### src/rtl/sram_bist_pkg.sv
// Shared encodings for the multi-channel SRAM BIST: pattern codes, FSM states and the
// LFSR polynomial used by the pseudo-random pattern.
package sram_bist_pkg;

    localparam logic [1:0] PAT_ADDR  = 2'd0;
    localparam logic [1:0] PAT_CHK   = 2'd1;
    localparam logic [1:0] PAT_CONST = 2'd2;
    localparam logic [1:0] PAT_LFSR  = 2'd3;

    // Right-shift Galois mask for x^32 + x^22 + x^2 + x + 1
    localparam logic [31:0] LFSR_POLY = 32'h8020_0003;

    typedef enum logic [2:0] {
        StIdle,
        StWrite,
        StSettle,
        StRead,
        StDrain,
        StDone
    } state_e;

    function automatic logic [31:0] lfsr_step(input logic [31:0] s);
        return (s >> 1) ^ (s[0] ? LFSR_POLY : 32'h0);
    endfunction

endpackage

### src/rtl/sram_bist_patgen.sv
// Data pattern generator, used once for write data and once for read-expected data.
// The LFSR pattern exists only when SRAM_BIST_LFSR_EN is defined; otherwise it aliases PAT_CONST.
module sram_bist_patgen
    import sram_bist_pkg::*;
#(
    parameter int unsigned ADDR_W = 18,
    parameter int unsigned DATA_W = 32
) (
    input  logic              clk,
    input  logic              rst,
    input  logic [1:0]        pattern_i,
    input  logic [DATA_W-1:0] seed_i,
    input  logic [ADDR_W-1:0] addr_i,
    input  logic              load_i,
    input  logic              step_i,
    output logic [DATA_W-1:0] data_o
);

    logic [DATA_W-1:0] seed_q, seed_d;
    logic [DATA_W-1:0] lfsr_data;

    always_comb begin
        seed_d = load_i ? seed_i : seed_q;
    end

    always_ff @(posedge clk) begin
        if (rst) begin
            seed_q <= '0;
        end else begin
            seed_q <= seed_d;
        end
    end

`ifdef SRAM_BIST_LFSR_EN
    logic [31:0] lfsr_q, lfsr_d;

    always_comb begin
        lfsr_d = lfsr_q;
        if (load_i) begin
            lfsr_d = 32'(seed_i);
            if (lfsr_d == '0) begin
                lfsr_d = 32'd1;
            end
        end else if (step_i) begin
            lfsr_d = lfsr_step(lfsr_q);
        end
    end

    always_ff @(posedge clk) begin
        if (rst) begin
            lfsr_q <= '0;
        end else begin
            lfsr_q <= lfsr_d;
        end
    end

    assign lfsr_data = DATA_W'(lfsr_q);
`else
    logic unused_step;
    assign unused_step = step_i;
    assign lfsr_data   = seed_q;
`endif

    always_comb begin
        unique case (pattern_i)
            PAT_ADDR:  data_o = DATA_W'(addr_i);
            PAT_CHK:   data_o = addr_i[0] ? ~seed_q : seed_q;
            PAT_CONST: data_o = seed_q;
            PAT_LFSR:  data_o = lfsr_data;
        endcase
    end

endmodule

### src/rtl/sram_bist.sv
// Multi-channel SRAM BIST: write a pattern over [addr_lo, addr_hi] on all channels in lockstep,
// switch to read mode, read back and compare. Build option: SRAM_BIST_LFSR_EN enables pattern 3.
module sram_bist
    import sram_bist_pkg::*;
#(
    parameter int unsigned NUM_CH     = 2,
    parameter int unsigned ADDR_W     = 18,
    parameter int unsigned DATA_W     = 32,
    parameter int unsigned RD_LAT     = 2,
    parameter int unsigned SETTLE_CYC = 4,
    parameter int unsigned ERR_W      = 16
) (
    input  logic                     clk,
    input  logic                     rst,
    input  logic                     start,
    input  logic [1:0]               pattern,
    input  logic [DATA_W-1:0]        seed,
    input  logic [ADDR_W-1:0]        addr_lo,
    input  logic [ADDR_W-1:0]        addr_hi,
    output logic                     busy,
    output logic                     done,
    output logic                     pass,
    output logic                     cfg_err,
    output logic [NUM_CH*ERR_W-1:0]  err_cnt,
    output logic [NUM_CH*ADDR_W-1:0] first_err_addr,
    output logic                     tx_mode,
    output logic [NUM_CH-1:0]        wr_valid,
    input  logic [NUM_CH-1:0]        wr_ready,
    output logic [ADDR_W-1:0]        wr_addr,
    output logic [DATA_W-1:0]        wr_data,
    output logic [ADDR_W-1:0]        rd_addr,
    input  logic [NUM_CH*DATA_W-1:0] rd_data
);

    state_e                          state_q, state_d;
    logic [1:0]                      pattern_q, pattern_d;
    logic [ADDR_W-1:0]               lo_q, lo_d, hi_q, hi_d, addr_q, addr_d;
    logic [NUM_CH-1:0]               acc_q, acc_d;
    logic [7:0]                      cnt_q, cnt_d;
    logic                            cfg_err_q, cfg_err_d;
    logic [RD_LAT-1:0]               pv_q, pv_d;
    logic [RD_LAT-1:0][ADDR_W-1:0]   pa_q, pa_d;
    logic [RD_LAT-1:0][DATA_W-1:0]   pe_q, pe_d;
    logic [NUM_CH-1:0][ERR_W-1:0]    err_q, err_d;
    logic [NUM_CH-1:0][ADDR_W-1:0]   first_q, first_d;
    logic                            start_ok, wr_step, rd_step, err_none;
    logic [DATA_W-1:0]               wr_pat, rd_pat;

    sram_bist_patgen #(
        .ADDR_W (ADDR_W),
        .DATA_W (DATA_W)
    ) u_wr_pat (
        .clk       (clk),
        .rst       (rst),
        .pattern_i (pattern_q),
        .seed_i    (seed),
        .addr_i    (addr_q),
        .load_i    (start_ok),
        .step_i    (wr_step),
        .data_o    (wr_pat)
    );

    sram_bist_patgen #(
        .ADDR_W (ADDR_W),
        .DATA_W (DATA_W)
    ) u_rd_pat (
        .clk       (clk),
        .rst       (rst),
        .pattern_i (pattern_q),
        .seed_i    (seed),
        .addr_i    (addr_q),
        .load_i    (start_ok),
        .step_i    (rd_step),
        .data_o    (rd_pat)
    );

    assign wr_valid = (state_q == StWrite) ? ~acc_q : '0;

    always_comb begin
        state_d   = state_q;
        pattern_d = pattern_q;
        lo_d      = lo_q;
        hi_d      = hi_q;
        addr_d    = addr_q;
        acc_d     = acc_q;
        cnt_d     = cnt_q;
        cfg_err_d = cfg_err_q;
        start_ok  = 1'b0;
        wr_step   = 1'b0;
        rd_step   = 1'b0;
        unique case (state_q)
            StIdle, StDone: begin
                if (start) begin
                    start_ok  = 1'b1;
                    pattern_d = pattern;
                    lo_d      = addr_lo;
                    hi_d      = addr_hi;
                    addr_d    = addr_lo;
                    acc_d     = '0;
                    cnt_d     = '0;
                    cfg_err_d = (addr_hi < addr_lo);
                    state_d   = (addr_hi < addr_lo) ? StDone : StWrite;
                end
            end
            StWrite: begin
                acc_d = acc_q | (wr_valid & wr_ready);
                if (&acc_d) begin
                    acc_d = '0;
                    if (addr_q == hi_q) begin
                        state_d = StSettle;
                        cnt_d   = '0;
                    end else begin
                        addr_d  = addr_q + ADDR_W'(1);
                        wr_step = 1'b1;
                    end
                end
            end
            StSettle: begin
                if (cnt_q == 8'(SETTLE_CYC - 1)) begin
                    state_d = StRead;
                    addr_d  = lo_q;
                end else begin
                    cnt_d = cnt_q + 8'd1;
                end
            end
            StRead: begin
                if (addr_q == hi_q) begin
                    state_d = StDrain;
                    cnt_d   = '0;
                end else begin
                    addr_d  = addr_q + ADDR_W'(1);
                    rd_step = 1'b1;
                end
            end
            StDrain: begin
                if (cnt_q == 8'(RD_LAT - 1)) begin
                    state_d = StDone;
                end else begin
                    cnt_d = cnt_q + 8'd1;
                end
            end
            default: state_d = StIdle;
        endcase
    end

    // Expected data travels alongside the read address so the compare lines up with rd_data.
    always_comb begin
        pv_d    = pv_q;
        pa_d    = pa_q;
        pe_d    = pe_q;
        pv_d[0] = (state_q == StRead);
        pa_d[0] = addr_q;
        pe_d[0] = rd_pat;
        for (int i = 1; i < RD_LAT; i++) begin
            pv_d[i] = pv_q[i-1];
            pa_d[i] = pa_q[i-1];
            pe_d[i] = pe_q[i-1];
        end
    end

    always_comb begin
        err_d   = err_q;
        first_d = first_q;
        if (start_ok) begin
            err_d   = '0;
            first_d = '0;
        end else if (pv_q[RD_LAT-1]) begin
            for (int c = 0; c < NUM_CH; c++) begin
                if (rd_data[c*DATA_W +: DATA_W] != pe_q[RD_LAT-1]) begin
                    if (err_q[c] == '0) begin
                        first_d[c] = pa_q[RD_LAT-1];
                    end
                    if (err_q[c] != '1) begin
                        err_d[c] = err_q[c] + ERR_W'(1);
                    end
                end
            end
        end
    end

    always_comb begin
        err_none = 1'b1;
        for (int c = 0; c < NUM_CH; c++) begin
            if (err_q[c] != '0) begin
                err_none = 1'b0;
            end
        end
    end

    always_ff @(posedge clk) begin
        if (rst) begin
            state_q   <= StIdle;
            pattern_q <= '0;
            lo_q      <= '0;
            hi_q      <= '0;
            addr_q    <= '0;
            acc_q     <= '0;
            cnt_q     <= '0;
            cfg_err_q <= 1'b0;
            pv_q      <= '0;
            pa_q      <= '0;
            pe_q      <= '0;
            err_q     <= '0;
            first_q   <= '0;
        end else begin
            state_q   <= state_d;
            pattern_q <= pattern_d;
            lo_q      <= lo_d;
            hi_q      <= hi_d;
            addr_q    <= addr_d;
            acc_q     <= acc_d;
            cnt_q     <= cnt_d;
            cfg_err_q <= cfg_err_d;
            pv_q      <= pv_d;
            pa_q      <= pa_d;
            pe_q      <= pe_d;
            err_q     <= err_d;
            first_q   <= first_d;
        end
    end

    assign busy           = (state_q == StWrite) || (state_q == StSettle) ||
                            (state_q == StRead) || (state_q == StDrain);
    assign tx_mode        = (state_q == StSettle) || (state_q == StRead) || (state_q == StDrain);
    assign done           = (state_q == StDone);
    assign pass           = done && !cfg_err_q && err_none;
    assign cfg_err        = cfg_err_q;
    assign err_cnt        = err_q;
    assign first_err_addr = first_q;
    assign wr_addr        = addr_q;
    assign rd_addr        = addr_q;
    assign wr_data        = wr_pat;

endmodule
### config.mk
export PLATFORM = asap7
export DESIGN_NAME = sram_bist
export DESIGN_NICKNAME = d
export VERILOG_FILES = /design/src/rtl/sram_bist_pkg.sv /design/src/rtl/sram_bist_patgen.sv /design/src/rtl/sram_bist.sv
export SDC_FILE = /design/constraint.sdc
export NUM_CORES = 1
export LEC_CHECK = 0
export BUFFER_PORTS_ARGS = -buffer_cell BUFx2_ASAP7_75t_R
export CAP_MARGIN = 20
export CORE_MARGIN = 2.5
export CORE_UTILIZATION = 55
export CORNER = BC
export CTS_CLUSTER_DIAMETER = 30
export DETAILED_ROUTE_END_ITERATION = 8
export PLACE_DENSITY = 0.8
export REMOVE_ABC_BUFFERS = 1
export SETUP_SLACK_MARGIN = 5.0
export SLEW_MARGIN = 20
export SYNTH_ARGS = -nofsm -noshare
export SYNTH_HDL_FRONTEND = slang
export SYNTH_SLANG_ARGS = --single-unit
### constraint.sdc
# times in ps, capacitances in fF
create_clock -name clk -period 350 [get_ports clk]
set_clock_uncertainty 5 [all_clocks]
set_input_delay 17.5 -clock clk [delete_from_list [all_inputs] [get_ports clk]]
set_output_delay 17.5 -clock clk [all_outputs]
set_load 10 [all_outputs]
### asap7_excerpts/config.mk
# Excerpt of asap7/config.mk
# The design's config.mk overrides what is set with ?=.
export DONT_USE_CELLS          = *x1p*_ASAP7* *xp*_ASAP7*
export DONT_USE_CELLS          += SDF* ICG*
export PLACE_DENSITY ?= 0.60
export MIN_ROUTING_LAYER       ?= M2
export MIN_CLK_ROUTING_LAYER   ?= M4
export MAX_ROUTING_LAYER       ?= M7
### asap7_excerpts/tech.lef
# Excerpt of asap7/lef/asap7_tech_1x_201209.lef
LAYER M1
  TYPE ROUTING ;
  DIRECTION VERTICAL ;
  PITCH 0.036 ;
  WIDTH 0.018 ;
END M1
LAYER M2
  TYPE ROUTING ;
  DIRECTION HORIZONTAL ;
  WIDTH 0.018 ;
  PITCH 0.045 0.036 ;
END M2
LAYER M3
  TYPE ROUTING ;
  DIRECTION VERTICAL ;
  PITCH 0.036 ;
  WIDTH 0.018 ;
END M3
LAYER M4
  TYPE ROUTING ;
  DIRECTION HORIZONTAL ;
  PITCH 0.048 ;
  WIDTH 0.024 ;
END M4
LAYER M5
  TYPE ROUTING ;
  DIRECTION VERTICAL ;
  PITCH 0.048 ;
  WIDTH 0.024 ;
END M5
LAYER M6
  TYPE ROUTING ;
  DIRECTION HORIZONTAL ;
  PITCH 0.064 ;
  WIDTH 0.032 ;
END M6
LAYER M7
  TYPE ROUTING ;
  DIRECTION VERTICAL ;
  PITCH 0.064 ;
  WIDTH 0.032 ;
  TYPE ROUTING ;
  DIRECTION VERTICAL ;
END M7
# Excerpt of asap7/lef/asap7sc7p5t_28_R_1x_220121a.lef
SITE asap7sc7p5t
  CLASS CORE ;
  SIZE 0.054 BY 0.270 ;
END asap7sc7p5t
### asap7_excerpts/setRC.tcl
# Excerpt of asap7/setRC.tcl
# kohm/um and fF/um, for estimates until the routed wires are extracted.
set_layer_rc -layer M2 -resistance 4.62311E-02 -capacitance 1.84542E-01
set_layer_rc -layer M3 -resistance 3.63251E-02 -capacitance 1.53955E-01
set_layer_rc -layer M4 -resistance 2.03083E-02 -capacitance 1.89434E-01
set_layer_rc -layer M5 -resistance 1.93005E-02 -capacitance 1.71593E-01
set_layer_rc -layer M6 -resistance 1.18619E-02 -capacitance 1.76146E-01
set_layer_rc -layer M7 -resistance 1.25311E-02 -capacitance 1.47030E-01
set_wire_rc -signal -resistance 3.23151E-02 -capacitance 1.73323E-01
set_wire_rc -clock -resistance 5.13971E-02 -capacitance 1.44549E-01
### asap7_excerpts/cells.lib
/* An excerpt, not the whole library; the values are those that the flow read. It holds, for a
   selection of cell families, the type with the most instances after synthesis. It also covers part
   of the worst setup path after synthesis. Delay tables are given for some arcs of that path, cut
   to the rows and columns near its slews and loads. Where several tables fit an arc's edges, the
   slowest sets its delay; tables that set no delay on this path are left out. The other tables are
   samples, cut to their first index points. Units and nominal conditions, the same in each file,
   are given once. Everything else is left out. */
/* asap7/lib/NLDM/asap7sc7p5t_INVBUF_RVT_FF_nldm_220122.lib.gz */
library (asap7sc7p5t_INVBUF_RVT_FF_nldm_211120) {
  delay_model : table_lookup;
  capacitive_load_unit (1,ff);
  leakage_power_unit : "1pW";
  time_unit : "1ps";
  voltage_unit : "1V";
  input_threshold_pct_fall : 50;
  input_threshold_pct_rise : 50;
  nom_temperature : 0;
  nom_voltage : 0.77;
  output_threshold_pct_fall : 50;
  output_threshold_pct_rise : 50;
  slew_lower_threshold_pct_fall : 10;
  slew_lower_threshold_pct_rise : 10;
  slew_upper_threshold_pct_fall : 90;
  slew_upper_threshold_pct_rise : 90;
  operating_conditions (PVT_0P77V_0C) {
    process : 1;
    temperature : 0;
    voltage : 0.77;
  }
  lu_table_template (delay_template_7x7_x1) {
    variable_1 : input_net_transition;
    variable_2 : total_output_net_capacitance;
  }
  power_lut_template (power_template_7x7_x1) {
    variable_1 : input_transition_time;
    variable_2 : total_output_net_capacitance;
  }
  cell (BUFx2_ASAP7_75t_R) {
    area : 0.0729;
    leakage_power () {
      value : 86.9786;
    }
    pin (Y) {
      direction : output;
      function : "A";
      internal_power () {
        related_pin : "A";
        rise_power (power_template_7x7_x1) {
          index_1 ("5, 10");
          index_2 ("1.44, 2.88");
          values ( \
            "0.225307, 0.235589", \
            "0.218563, 0.227516" \
          );
        }
      }
    }
    pin (A) {
      direction : input;
      capacitance : 0.577042;
    }
  }
  cell (BUFx6f_ASAP7_75t_R) {
    area : 0.1458;
    pin (Y) {
      direction : output;
      function : "A";
      timing () {
        related_pin : "A";
        timing_sense : positive_unate;
        timing_type : combinational;
        cell_rise (delay_template_7x7_x1) {
          index_1 ("5, 10, 20");
          index_2 ("2.88, 5.76, 11.52, 23.04");
          values ( \
            "11.1796, 12.8783, 15.8158, 21.211", \
            "12.7552, 14.4453, 17.3573, 22.7503", \
            "15.2904, 17.0001, 19.9247, 25.3504" \
          );
        }
      }
    }
    pin (A) {
      direction : input;
      capacitance : 1.33316;
    }
  }
  cell (INVx1_ASAP7_75t_R) {
    area : 0.04374;
    leakage_power () {
      value : 32.6162;
    }
    pin (Y) {
      direction : output;
      function : "!A";
    }
    pin (A) {
      direction : input;
      capacitance : 0.683716;
    }
  }
}
/* asap7/lib/NLDM/asap7sc7p5t_OA_RVT_FF_nldm_211120.lib.gz */
library (asap7sc7p5t_OA_RVT_FF_nldm_211120) {
  lu_table_template (delay_template_7x7_x1) {
    variable_1 : input_net_transition;
    variable_2 : total_output_net_capacitance;
  }
  cell (OA211x2_ASAP7_75t_R) {
    area : 0.11664;
    pin (Y) {
      direction : output;
      function : "(A1 * B * C) + (A2 * B * C)";
      timing () {
        related_pin : "C";
        timing_sense : positive_unate;
        timing_type : combinational;
        when : "(A1 * A2 * B)";
        cell_fall (delay_template_7x7_x1) {
          index_1 ("10, 20, 40");
          index_2 ("1.44, 2.88");
          values ( \
            "28.6706, 31.5883", \
            "31.9513, 34.8739", \
            "39.046, 41.9706" \
          );
        }
      }
    }
    pin (A1) {
      direction : input;
      capacitance : 0.541166;
    }
    pin (A2) {
      direction : input;
      capacitance : 0.570419;
    }
    pin (B) {
      direction : input;
      capacitance : 0.437017;
    }
    pin (C) {
      direction : input;
      capacitance : 0.447261;
    }
  }
}
/* asap7/lib/NLDM/asap7sc7p5t_SIMPLE_RVT_FF_nldm_211120.lib.gz */
library (asap7sc7p5t_SIMPLE_RVT_FF_nldm_250407) {
  lu_table_template (delay_template_7x7) {
    variable_1 : input_net_transition;
    variable_2 : total_output_net_capacitance;
  }
  cell (NOR3x1_ASAP7_75t_R) {
    area : 0.16038;
    pin (Y) {
      direction : output;
      function : "(!A * !B * !C)";
      timing () {
        related_pin : "C";
        timing_sense : negative_unate;
        timing_type : combinational;
        cell_rise (delay_template_7x7) {
          index_1 ("10, 20, 40, 80");
          index_2 ("0.72, 1.44");
          values ( \
            "9.84911, 11.7959", \
            "11.361, 13.5106", \
            "13.2772, 15.7221", \
            "15.301, 18.3658" \
          );
        }
      }
    }
    pin (A) {
      direction : input;
      capacitance : 1.43523;
    }
    pin (B) {
      direction : input;
      capacitance : 1.39649;
    }
    pin (C) {
      direction : input;
      capacitance : 1.3572;
    }
  }
  cell (OR4x1_ASAP7_75t_R) {
    area : 0.10206;
    pin (Y) {
      direction : output;
      function : "(A) + (B) + (C) + (D)";
      timing () {
        related_pin : "D";
        timing_sense : positive_unate;
        timing_type : combinational;
        cell_fall (delay_template_7x7) {
          index_1 ("20, 40");
          index_2 ("0.72, 1.44, 2.88");
          values ( \
            "27.7786, 30.6621, 35.3639", \
            "30.1552, 33.0999, 37.8695" \
          );
        }
      }
    }
    pin (A) {
      direction : input;
      capacitance : 0.65693;
    }
    pin (B) {
      direction : input;
      capacitance : 0.613645;
    }
    pin (C) {
      direction : input;
      capacitance : 0.612334;
    }
    pin (D) {
      direction : input;
      capacitance : 0.630443;
    }
  }
}
/* asap7/lib/NLDM/asap7sc7p5t_SEQ_RVT_FF_nldm_220123.lib */
library (asap7sc7p5t_SEQ_RVT_FF_nldm_220123) {
  lu_table_template (delay_template_7x7) {
    variable_1 : input_net_transition;
    variable_2 : total_output_net_capacitance;
  }
  power_lut_template (passive_power_template_7x1) {
    variable_1 : input_transition_time;
  }
  cell (DFFHQNx1_ASAP7_75t_R) {
    area : 0.2916;
    leakage_power () {
      value : 150.698;
    }
    pin (QN) {
      direction : output;
      function : "IQN";
      timing () {
        related_pin : "CLK";
        timing_sense : non_unate;
        timing_type : rising_edge;
        cell_fall (delay_template_7x7) {
          index_1 ("5, 10");
          index_2 ("2.88, 5.76");
          values ( \
            "41.5655, 50.4255", \
            "43.095, 51.954" \
          );
        }
      }
    }
    pin (CLK) {
      direction : input;
      capacitance : 0.52201;
      internal_power () {
        when : "(!D * !QN)";
        fall_power (passive_power_template_7x1) {
          index_1 ("5, 10, 20");
          values ( \
            "0.729938, 0.724046, 0.718802" \
          );
        }
      }
    }
    pin (D) {
      direction : input;
      capacitance : 0.62135;
    }
    ff (IQN,IQNN) {
      clocked_on : "CLK";
      next_state : "!D";
    }
  }
}
---- Use of the excerpt's cells after synthesis ----
cells by type
  cell type                      number  total area (um2)
  DFFHQNx1                       272     79.315
  INVx1                          191     8.354
  BUFx2                          144     10.498
  OA211x2                        143     16.680
  OR4x1                          14      1.429
  NOR3x1                         6       0.962
  BUFx6f                         4       0.583
  types not in the excerpt (34)  694     76.458
  total                          1,468   194.278

---- Cell delays on the worst setup path before layout ----
Ideal clock, no wire load.
launch
  path type ............................... flip-flop to flip-flop
  launch clock arrival .................... 0.0 ps
arcs
  cell type  arc        edge in and out  input slew (ps)  fanout  load (fF)  cell delay (ps)  arrival at the output (ps)
  DFFHQNx1   CLK -> QN  rise -> fall     0.0              6       4.37       44.6             44.6
  OR5x1      B -> Y     fall -> fall     31.7             5       3.61       43.5             88.2
  OR4x1      D -> Y     fall -> fall     26.3             2       1.23       30.6             118.7
  OR3x1      B -> Y     fall -> fall     12.9             4       3.62       29.6             148.4
  NOR3x1     C -> Y     fall -> rise     22.7             2       1.20       13.1             161.5
  OR2x2      B -> Y     rise -> rise     18.3             1       1.33       17.2             178.6
  BUFx6f     A -> Y     rise -> rise     7.8              9       10.38      16.1             194.7
  BUFx6f     A -> Y     rise -> rise     13.8             10      6.11       15.6             210.3
  OAI21x1    A2 -> Y    rise -> fall     9.6              1       0.44       6.4              216.7
  OA211x2    C -> Y     fall -> fall     12.2             1       0.62       27.7             244.4
end of the path
  arrival ................................. 244.4 ps
  required time ........................... 334.9 ps
  path slack .............................. 90.5 ps

==> results.json <==
{
  "status": "finished, final reports clean",
  "startpoint_type": "register",
  "htree_levels": 1,
  "slew_headroom_pct": 17.26,
  "reg2regPathDepth": 7,
  "synth-simple-area-share_pct": 19.73,
  "use_m3_pct": 19.90,
  "endpoint_kind": "output port",
  "routed-via-count": 15131,
  "worstHoldStart": "rst",
  "postLayoutCoreUtil_pct": 68.59,
  "core_area_um2": 344.0,
  "avgSynthCellArea_um2": 0.1323,
  "peakVddDrop_uv": 6998,
  "cts-root-buf": "BUFx4",
  "synth-xor-area-share_pct": 8.998,
  "worst_pin_slew_ps": 264.8,
  "final_cell_area_um2": 236.0,
  "hold_path_class": "in2reg",
  "max_freq_mhz": 3136,
  "netlist_instances": 1468,
  "viasPerCell": 7.310,
  "drt_iter0_markers": 444,
  "grt_overflow": 0,
  "crit_start": "rd_addr[0]",
  "power.density_nw_per_um2": 23360,
  "cts_made_buffers": 31,
  "fin_crit_sh_pct": 91.10,
  "start_util_pct": 56.47,
  "m4_usage_pct": 4.936,
  "m2_usage_pct": 22.32,
  "path_clk_slew_ps": 13,
  "port_buffers": 281,
  "required_ps": 328,
  "pre_cts_ws_ps": 59.18,
  "synth_compound_area_share_pct": 20.10,
  "finalPower_mw": 5.513,
  "path_class": "reg2out",
  "synth_area_um2": 194.3,
  "crit_arrival_ps": 296,
  "yosysWarningCount": 1,
  "min_path_cells": 5,
  "crit-reg2reg-launch": "state_q[1]",
  "hold_viol": 0,
  "cts_buffer_depth": 3,
  "grt_pass1_wl_mm": 7.606,
  "synth_ff_type": "DFFHQNx1",
  "synthToLayoutAreaGrowth_pct": 21.46,
  "drive_above_1_share_pct": 52.17,
  "setup_violations": 0,
  "first_pass_iters": 4,
  "grt_use_total_pct": 10.43,
  "ys_seq_elements": 272,
  "synth-async-reset-ratio_pct": 0,
  "wire_per_inst_um": 2.482,
  "timing.final.ws_setup_ps": 31.16,
  "slew_viol_final": 0,
  "grt_pass1_vias": 13990,
  "p_leak_nw": 150.2,
  "tritoncts": "done",
  "drc_errors": 0,
  "cts_resized": 0,
  "grt_most_used_layer": "M2",
  "ios": 282,
  "antenna_cells": 0,
  "ys_types": 41,
  "drtAntennaViolNets": 0,
  "dieArea_um2": 566.2,
  "die_height_um": 23.79,
  "clock_latency_ps": 77,
  "rsz0062_at_grt": "no",
  "ys_seq_area_share_pct": 40.83,
  "crit_fanout": 15,
  "grt_max_degree": 80,
  "die_x_um": 23.79,
  "clkSinkCount": 272,
  "rows": 68,
  "synthAdderAreaFrac_pct": 0.1351,
  "maxCapViolCount": 0,
  "fin_crit_ps": 318.8,
  "nNetsFinal": 2053,
  "dp_hpwl_mm": 3.663,
  "postPlaceCellArea_um2": 208.8,
  "wl_mm": 5.137,
  "synth_comb_area_leader": "compound AO/OA/AOI/OAI gates",
  "place.gp.congestion": 0.6111
}
## cell usage after synthesis (5+ instances only)
library cell / number / area [µm²]
OA22x2: 6 / 0.8748
NAND2x1: 101 / 8.835
AND4x1: 27 / 2.756
XNOR2x2: 37 / 5.934
OR3x1: 50 / 4.374
NOR2x1: 85 / 7.436
OA211x2: 143 / 16.68
OR2x2: 47 / 4.112
XOR2x2: 72 / 11.55
BUFx2: 144 / 10.50
AO22x1: 44 / 5.774
NOR3x1: 6 / 0.9623
AO32x1: 18 / 2.100
AND3x1: 29 / 2.537
INVx1: 191 / 8.354
AOI21x1: 5 / 0.5832
OAI21x1: 32 / 3.732
OA222x2: 5 / 0.8748
OR4x1: 14 / 1.429
DFFHQNx1: 272 / 79.32
OAI22x1: 6 / 0.8748
AND5x1: 10 / 1.166
AO21x1: 22 / 1.925
OA21x2: 21 / 2.143
AND2x2: 43 / 3.762
## state kept, by name (all words and copies together), names as in the netlist
name / cells
first_err_addr: 36
err_cnt: 32
pe_d: 32
pe_q: 32
u_wr_pat.lfsr_data: 32
hi_q: 18
lo_q: 18
pa_d: 18
pa_q: 18
rd_addr: 18
cnt_q: 8
state_q: 3
acc_q: 2
pattern_q: 2
pv_q: 2
cfg_err: 1
## power breakdown
part | switching, mW | internal (mW) | total, mW
Clock | 0.411 | 0.517 | 0.927
Combinational | 1.55 | 1.17 | 2.72
Sequential | 0.222 | 1.64 | 1.86
## cells in the final DEF, fill, tap and decap left out, types with 6 or more instances in the layout
master    Yosys  final
DFFHQNx1    272    272
AND5x1       10     10
INVx1       191    190
OR3x1        50     50
AND4x1       27     27
NOR3x1        6      6
AND2x2       43     43
OAI21x1      32     32
OAI22x1       6      6
NAND2x1     101    100
OA211x2     143    143
AO21x1       22     22
BUFx3         4     10
OR2x2        47     47
XOR2x2       72     72
XNOR2x2      37     37
AND3x1       29     29
OA21x2       21     21
BUFx8         0     28
OA22x2        6      6
NOR2x1       85     85
AO32x1       18     18
BUFx2       144    566
AO22x1       44     44
OR4x1        14     14
## kinds of logic after synthesis
kind of cell / after synthesis
xor+xnor: 109
simple gates: 420
compound gates: 321
buf+inv: 344
flops: 272
fa+ha+maj: 2
## path summary, 6_finish.rpt
| path | end | slack [ps] |
|---|---|---|
| setup reg to reg | u_wr_pat.lfsr_data[3] | 47 |
| hold reg to reg | pa_q[30] | 25 |
| hold / removal | pa_d[29] | 1 |
| setup / recovery | wr_data[18] | 31 |
## area by class of cell
class / count / area, µm²
Fill cell: 1574 / 108.1
Multi-Input combinational cell: 852 / 95.18
Sequential cell: 272 / 79.32
Timing Repair Buffer: 565 / 41.63
Inverter: 192 / 8.427
Clock buffer: 52 / 7.348
Tap cell: 136 / 3.966
Clock inverter: 1 / 0.1021
## worst max-delay path, cell delays in order, from the launching register on
cell and delay [ps]:
DFFHQNx1 59, INVx1 34, AND2x2 47, XNOR2x2 32
AND2x2 16, BUFx2 25
## through the flow
step,TNS [ps],instances,hold slack [ps]
floorplan,-13513,1316,7.706
global placement,0,1747,27.86
detailed placement,0,1747,28.02
CTS,0,2069,0.4284
global route,0,2070,0.9307
finish,0,2070,1.434
## layer usage
layer | routed length (µm) | part of all wire (%)
M2 | 1733 | 34
M3 | 2280 | 44
M4 | 759 | 15
M5 | 356 | 6.9
M6 | 7 | 0.14
M7 | 0 | 0
## what timing repair did
| action | CTS | global route |
|---|---|---|
| endpoints found under the hold margin | 128 | 1 |
| setup buffers | 0 | 0 |
| hold buffers | 269 | 1 |
Note: power is estimated with default switching activity, not from simulation.
